<file path="config.mk">
export PLATFORM = ihp-sg13g2
export DESIGN_NAME = multicycle_ctrl
export DESIGN_NICKNAME = d
export VERILOG_FILES = /design/src/rtl/multicycle_ctrl.sv
export SDC_FILE = /design/constraint.sdc
export NUM_CORES = 1
export LEC_CHECK = 0
export BUFFER_PORTS_ARGS = -buffer_cell sg13g2_buf_2
export CORE_AREA = 20 20 83 86
export CTS_BUF_LIST = sg13g2_buf_8
export CTS_CLUSTER_DIAMETER = 120
export DETAILED_ROUTE_END_ITERATION = 7
export DIE_AREA = 0 0 103 106
export PLACE_DENSITY = 0.62
export SYNTH_ARGS = -nofsm -noshare
export SYNTH_HDL_FRONTEND = slang
export SYNTH_SLANG_ARGS = --single-unit
</file>
<file path="constraint.sdc">
create_clock -name clk -period 1.3 [get_ports clk]
set_input_delay 0.065 -clock clk [delete_from_list [all_inputs] [get_ports clk]]
set_output_delay 0.065 -clock clk [all_outputs]
set_load 0.02 [all_outputs]
</file>
<file path="src/rtl/multicycle_ctrl.sv">
// rtl/multicycle_ctrl.sv - multicycle datapath controller for a MIPS-lite subset
module multicycle_ctrl #(
  parameter int OPW = 6
) (
  input  logic           clk,
  input  logic           rst,
  input  logic [OPW-1:0] opcode,
  input  logic [OPW-1:0] funct,
  input  logic           zero,
  input  logic           mem_ready,
  output logic           pc_ld,
  output logic           ir_ld,
  output logic           mdr_ld,
  output logic           a_ld,
  output logic           b_ld,
  output logic           aluout_ld,
  output logic           mem_read,
  output logic           mem_write,
  output logic           iord,
  output logic           reg_write,
  output logic           reg_dst,
  output logic           mem_to_reg,
  output logic           alu_src_a,
  output logic [1:0]     alu_src_b,
  output logic [2:0]     alu_ctl,
  output logic [1:0]     pc_src,
  output logic           instr_done,
  output logic           illegal
);

  localparam logic [OPW-1:0] OP_RTYPE = OPW'(6'b000000);
  localparam logic [OPW-1:0] OP_LW    = OPW'(6'b100011);
  localparam logic [OPW-1:0] OP_SW    = OPW'(6'b101011);
  localparam logic [OPW-1:0] OP_BEQ   = OPW'(6'b000100);
  localparam logic [OPW-1:0] OP_J     = OPW'(6'b000010);
  localparam logic [OPW-1:0] OP_ADDI  = OPW'(6'b001000);

  localparam logic [OPW-1:0] FN_ADD = OPW'(6'b100000);
  localparam logic [OPW-1:0] FN_SUB = OPW'(6'b100010);
  localparam logic [OPW-1:0] FN_AND = OPW'(6'b100100);
  localparam logic [OPW-1:0] FN_OR  = OPW'(6'b100101);
  localparam logic [OPW-1:0] FN_SLT = OPW'(6'b101010);

  typedef enum logic [3:0] {
    S_RST, S_FETCH, S_DECODE, S_MEMADR, S_MEMRD, S_MEMWB, S_MEMWR,
    S_RTEXE, S_RTWB, S_IEXE, S_IWB, S_BEQ, S_JMP
  } state_t;

  state_t state, state_nx;

  // State register; reset drops straight into RST so every strobe clears at once
  always_ff @(posedge clk or negedge rst) begin
    if (!rst) state <= S_RST;
    else      state <= state_nx;
  end

  // Next-state and per-state control outputs
  always_comb begin
    state_nx   = state;
    pc_ld      = 1'b0;
    ir_ld      = 1'b0;
    mdr_ld     = 1'b0;
    a_ld       = 1'b0;
    b_ld       = 1'b0;
    aluout_ld  = 1'b0;
    mem_read   = 1'b0;
    mem_write  = 1'b0;
    iord       = 1'b0;
    reg_write  = 1'b0;
    reg_dst    = 1'b0;
    mem_to_reg = 1'b0;
    alu_src_a  = 1'b0;
    alu_src_b  = 2'b00;
    alu_ctl    = 3'b010;
    pc_src     = 2'b00;
    instr_done = 1'b0;
    illegal    = 1'b0;

    case (state)
      S_RST: begin
        alu_ctl  = 3'b000;
        state_nx = S_FETCH;
      end
      S_FETCH: begin
        mem_read  = 1'b1;
        alu_src_b = 2'b01;
        if (mem_ready) begin
          ir_ld    = 1'b1;
          pc_ld    = 1'b1;
          state_nx = S_DECODE;
        end
      end
      S_DECODE: begin
        // Branch target is precomputed here while the opcode is dispatched
        a_ld      = 1'b1;
        b_ld      = 1'b1;
        aluout_ld = 1'b1;
        alu_src_b = 2'b11;
        case (opcode)
          OP_LW, OP_SW: state_nx = S_MEMADR;
          OP_RTYPE:     state_nx = S_RTEXE;
          OP_BEQ:       state_nx = S_BEQ;
          OP_J:         state_nx = S_JMP;
          OP_ADDI:      state_nx = S_IEXE;
          default: begin
            illegal    = 1'b1;
            instr_done = 1'b1;
            state_nx   = S_FETCH;
          end
        endcase
      end
      S_MEMADR: begin
        alu_src_a = 1'b1;
        alu_src_b = 2'b10;
        aluout_ld = 1'b1;
        state_nx  = (opcode == OP_SW) ? S_MEMWR : S_MEMRD;
      end
      S_MEMRD: begin
        mem_read = 1'b1;
        iord     = 1'b1;
        if (mem_ready) begin
          mdr_ld   = 1'b1;
          state_nx = S_MEMWB;
        end
      end
      S_MEMWB: begin
        reg_write  = 1'b1;
        mem_to_reg = 1'b1;
        instr_done = 1'b1;
        state_nx   = S_FETCH;
      end
      S_MEMWR: begin
        mem_write = 1'b1;
        iord      = 1'b1;
        if (mem_ready) begin
          instr_done = 1'b1;
          state_nx   = S_FETCH;
        end
      end
      S_RTEXE: begin
        alu_src_a = 1'b1;
        aluout_ld = 1'b1;
        state_nx  = S_RTWB;
        case (funct)
          FN_ADD: alu_ctl = 3'b010;
          FN_SUB: alu_ctl = 3'b110;
          FN_AND: alu_ctl = 3'b000;
          FN_OR:  alu_ctl = 3'b001;
          FN_SLT: alu_ctl = 3'b111;
          default: begin
            aluout_ld  = 1'b0;
            illegal    = 1'b1;
            instr_done = 1'b1;
            state_nx   = S_FETCH;
          end
        endcase
      end
      S_RTWB: begin
        reg_write  = 1'b1;
        reg_dst    = 1'b1;
        instr_done = 1'b1;
        state_nx   = S_FETCH;
      end
      S_IEXE: begin
        alu_src_a = 1'b1;
        alu_src_b = 2'b10;
        aluout_ld = 1'b1;
        state_nx  = S_IWB;
      end
      S_IWB: begin
        reg_write  = 1'b1;
        instr_done = 1'b1;
        state_nx   = S_FETCH;
      end
      S_BEQ: begin
        alu_src_a  = 1'b1;
        alu_ctl    = 3'b110;
        pc_src     = 2'b01;
        pc_ld      = zero;
        instr_done = 1'b1;
        state_nx   = S_FETCH;
      end
      S_JMP: begin
        pc_src     = 2'b10;
        pc_ld      = 1'b1;
        instr_done = 1'b1;
        state_nx   = S_FETCH;
      end
      default: state_nx = S_RST;
    endcase
  end

endmodule

</file>
==> results.cfg, run 1 <==
[outcome]
status = finished clean

[floorplan]
dieWidth_microns = 103
tap_cells = 0
core_area_sq_um = 3770
start_util = 0.330
ios = 38
die-area_sq_um = 10900
die_y_microns = 106
rows = 16

[cells_and_area]
drive_above_1_share = 0.270
num-fill-cells = 240
reg_top3 = state (4)
fin_area_sq_um = 1610
fin_cells = 152
largest_register = state
largest_register_ffs = 4
diodes = 0
layout.nets = 170
utilization = 0.427
area_growth_pct = 29.4

[grt]
grt_antenna_before_repair = 0
grt_max_degree = 9
grt_overflow = 0
grt_pass1_vias = 862
track_usage = 0.0423
grt_pass1_wl_mm = 5.06

[placement]
gp_congestion = 0.539
placed_cells = 149
port_buffers = 37
pre_cts_ws_ns = 0.279
hpwlAfterDp_mm = 2.90
placed_area_sq_um = 1540

[routing]
num_vias = 870
vias_per_cell = 5.72
metal2_length_mm = 2.06
totalWireLength_mm = 3.37
wl_metal4_microns = 8
first_pass_iters = 4
first_iter_violations = 32
wl_per_cell_microns = 22.1
ant_nets = 0
post-route-drc-count = 0
wl_metal3_mm = 1.30

[yosys]
ys_types = 26
synth-seq-cells = 4
synth_compound_area_frac = 0.186
synthSimpleGateAreaFrac = 0.496
syn_area_per_cell_sq_um = 11.2
syn_area_sq_um = 1250
synth_seq_area_share = 0.157
muxShareOfSynthArea = 0.0291
postSynthCellCount = 111
ys.warnings.count = 1
synth-xor-area-share = 0.0233
syn_nets = 127
synth_comb_area_leader = simple AND/OR/NAND/NOR gates

[timing]
finClkSkew_ns = 0.00115
setup-violations-final = 0
fin_setup_tns_ns = 0
hold_viol_final = 0
fmax_mhz = 855
finalCritPeriodShare = 0.899
fin_ws_ns = 0.131
drv_fanout = 0
rsz0062_at_grt = no
slew_viol_final = 0
worst_slew_pin_slew_ns = 0.188
fin_crit_ns = 1.17
max_slew_margin = 0.925
hold_slack_ns = 0.150

[clock_tree]
clock-sinks = 4
clockBufferDepth = 2
cts.clk_slew.worst_paths_ns = 0.02
post_cts_resized = 0
clock_latency_ns = 0.12
root_buffer = buf_8
cts_tree = done
cts.hold.buffers_added = 0
htree_levels = 1
post-cts-setup-buffers = 0
cts_buffers = 3

[worst_setup_path]
worstPathCellList = buf_1, inv_1, a21o_1, a22oi_1, nand3_1, buf_2
reg2reg_from = state[3]
required_ns = 1.24
critPathTopFamily = buffers and inverters
slowest_delay_ns = 0.23
endpoint_kind = output pin
arrival_ns = 1.10
criticalPathCategory = flip-flop to output pin
cpMaxStageDelayCell = dfrbpq_1
crit_start = state[0]
startpoint_type = flip-flop
path_buf_inv = 3
path_max_fanout = 7

[pwr]
total_power_mw = 1.32
leakagePower_nw = 145
power_density_nw_per_um2 = 819
peakVddDrop_mv = 16.0

[min_path]
min_path_type = primary input to async pin

[run]
cap_violations = 0
## cells in the final DEF, fill, tap and decap left out
cell type   n
nand2b_2    1
or2_1       6
a22oi_1     5
dfrbpq_1    4
buf_8       3
or4_1       3
inv_1       8
nand4_1     2
buf_1       7
nor3_1     10
mux2_1      2
and2_1      2
nand2b_1    8
nor2b_1     6
nor2_1      5
nand3_1     4
buf_2      37
a21oi_1     5
nand2_1    10
nor4_1      6
xnor2_1     1
o21ai_1     9
a21o_1      4
xor2_1      1
or3_1       1
and3_1      2
## worst reg2reg max path, stage by stage (launching register included)
cell and delay [ns]:
dfrbpq_1 0.19, buf_1 0.15, buf_1 0.11, nor2b_1 0.14, nand2_1 0.09, o21ai_1 0.11
a21o_1 0.13
## cells in the mapped netlist
cell / number / area [sq um]
nand2b_2: 1 / 14.5
a21o_1: 4 / 50.8
inv_1: 8 / 43.5
mux2_1: 2 / 36.3
o21ai_1: 9 / 81.6
buf_8: 2 / 47.2
nand4_1: 2 / 21.8
nor2_1: 5 / 36.3
or3_1: 1 / 12.7
nor4_1: 6 / 65.3
or4_1: 3 / 43.5
or2_1: 6 / 54.4
a21oi_1: 5 / 45.4
xor2_1: 1 / 14.5
nand2_1: 10 / 72.6
xnor2_1: 1 / 14.5
and2_1: 2 / 18.1
nand2b_1: 8 / 72.6
nor3_1: 10 / 90.7
buf_1: 2 / 14.5
a22oi_1: 5 / 54.2
dfrbpq_1: 4 / 196
nand3_1: 4 / 36.3
and3_1: 2 / 25.4
nor2b_1: 6 / 54.4
buf_4: 2 / 29.0
## cells by family after synthesis
logic type / Yosys count
flip-flops: 4
AO/OA/AOI/OAI: 23
multiplexers: 2
buffers and inverters: 14
AND/OR/NAND/NOR: 66
XOR/XNOR: 2
## where the power goes
group | switching (mW) | internal (mW) | total, mW
sequential | 0.0350 | 0.232 | 0.267
clock | 0.0452 | 0.169 | 0.214
combinational | 0.501 | 0.339 | 0.840
## worst paths after layout
path / endpoint / slack (ns) / cells past startpoint
max: instr_done / 0.13 / 6
min: state[0] / 0.15 / 1
max reg2reg: state[3] / 0.27 / 6
min reg2reg: state[2] / 0.37 / 2
max in group asynchronous: state[3] / 1.13 / 1
min in group clk: state[3] / 0.20 / 3
## final cells by class
| cell class | instances | area, sq um | area share |
|---|---|---|---|
| Inverter | 8 | 43.5 | 0.0270 |
| Clock buffer | 3 | 70.8 | 0.0439 |
| Multi-Input combinational cell | 93 | 916 | 0.568 |
| Sequential cell | 4 | 196 | 0.121 |
| Timing Repair Buffer | 44 | 386 | 0.240 |
## per-layer routing
layer / share of wire / GRT usage
Metal5: 0 / 0
Metal4: 0.0024 / 0
Metal3: 0.39 / 0.0635
Metal2: 0.61 / 0.113
(Power assumes the default switching activity.)
==> run 2: changes to the inputs <==
--- a/config.mk
+++ b/config.mk
@@ -6,12 +6,14 @@
 export NUM_CORES = 1
 export LEC_CHECK = 0
 export BUFFER_PORTS_ARGS = -buffer_cell sg13g2_buf_2
+export CELL_PAD_IN_SITES_DETAIL_PLACEMENT = 0
+export CELL_PAD_IN_SITES_GLOBAL_PLACEMENT = 1
 export CORE_AREA = 20 20 83 86
 export CTS_BUF_LIST = sg13g2_buf_8
 export CTS_CLUSTER_DIAMETER = 120
 export DETAILED_ROUTE_END_ITERATION = 7
 export DIE_AREA = 0 0 103 106
-export PLACE_DENSITY = 0.62
+export PLACE_DENSITY = 0.82
 export SYNTH_ARGS = -nofsm -noshare
 export SYNTH_HDL_FRONTEND = slang
 export SYNTH_SLANG_ARGS = --single-unit
==> results.cfg, run 2 (synthesized netlist as in run 1, its figures left out) <==
[timing]
fmax_mhz = 889
slew_viol_final = 0
worst_slew_pin_slew_ns = 0.180
hold_viol_final = 0
fin_ws_ns = 0.175
setup-violations-final = 0
fin_setup_tns_ns = 0
rsz0062_at_grt = no
finClkSkew_ns = 0.000745
fin_crit_ns = 1.13
drv_fanout = 0
finalCritPeriodShare = 0.866
max_slew_margin = 0.928
hold_slack_ns = 0.154

[grt]
grt_max_degree = 9
grt_antenna_before_repair = 0
grt_pass1_vias = 910
track_usage = 0.0461
grt_overflow = 0
grt_pass1_wl_mm = 5.70

[cells_and_area]
utilization = 0.432
area_growth_pct = 30.7
final_common_cell = buf_2
reg_top3 = state (4)
largest_register_ffs = 4
layout.nets = 172
diodes = 0
fin_area_sq_um = 1630
largest_register = state
drive_above_1_share = 0.273
mostFrequentLayoutCells = buf_2 (38), nor3_1 (10), nand2_1 (10)
fin_cells = 154

[floorplan]
start_util = 0.330
die_y_microns = 106
dieWidth_microns = 103
ios = 38
rows = 16
core_area_sq_um = 3770
tap_cells = 0
die-area_sq_um = 10900

[pwr]
peakVddDrop_mv = 3.62
p_int_uw = 748
pwr-share-seq = 0.206
leakagePower_nw = 141
p_sw_uw = 590
swShare = 0.441
clockPowerShare = 0.161
power_density_nw_per_um2 = 821
share_comb_of_total_power = 0.633
total_power_mw = 1.34

[worst_setup_path]
arrival_ns = 1.06
endpoint_kind = output pin
required_ns = 1.24
criticalPathCategory = flip-flop to output pin
worstRegToRegCells = 5
reg2reg_from = state[2]
crit_start = state[1]
path_max_fanout = 8
startpoint_type = flip-flop

[routing]
first_iter_violations = 55
wl_per_cell_microns = 23.4
num_vias = 904
post-route-drc-count = 0
ant_nets = 0
totalWireLength_mm = 3.61
first_pass_iters = 4
vias_per_cell = 5.87

[clock_tree]
post_cts_resized = 0
cts_buffers = 3
cts.clk_slew.worst_paths_ns = 0.02
clock-sinks = 4
cts_tree = done
clock_latency_ns = 0.12
post-cts-setup-buffers = 0
htree_levels = 1
root_buffer = buf_8
clockBufferDepth = 2
cts.hold.buffers_added = 0

[outcome]
status = finished clean

[min_path]
min_path_type = primary input to async pin

[placement]
placed_cells = 151
placed_area_sq_um = 1560
hpwlAfterDp_mm = 3.07
pre_cts_ws_ns = 0.255
port_buffers = 37
gp_congestion = 0.542

[run]
cap_violations = 0
## run 2: changes by cell type in the layout (fill, tap and decap cells not counted)
cell   change
buf_1      +1
buf_2      +1
## run 2: area by class of cell
class	count	area (sq um)
Multi-Input combinational cell	93	916
Clock buffer	3	70.8
Sequential cell	4	196
Inverter	8	43.5
Fill cell	251	2140
Timing Repair Buffer	46	403
## run 2: worst max-delay path, cell delays in order, from the launching register on
cell      delay (ns)
dfrbpq_1        0.26
buf_2           0.16
inv_1           0.10
a21o_1          0.13
a22oi_1         0.09
nand3_1         0.09
buf_2           0.11
## run 2: layer usage
metal / wire, microns / up-vias / GRT usage
Metal4: 84 / 0 / 0
Metal5: 0 / - / 0
Metal2: 2240 / 406 / 0.138
Metal3: 1280 / 17 / 0.0589
Metal1: - / 481 / -
## run 2: power by group through the flow
stage	logic (mW)	clock network, mW	registers (mW)
after floorplan	0.622	0	0.259
after global placement	0.840	0	0.275
after detailed placement	0.845	0	0.277
after CTS	0.848	0.218	0.275
after global routing	0.933	0.225	0.283
final	0.848	0.215	0.275
## run 2: final timing paths
check	slack, ns	to
min in group clk	0.21	state[3]
hold / removal	0.15	state[3]
setup / recovery	0.17	instr_done
setup reg to reg	0.30	state[3]
max in group asynchronous	1.13	state[1]
hold reg to reg	0.31	state[0]
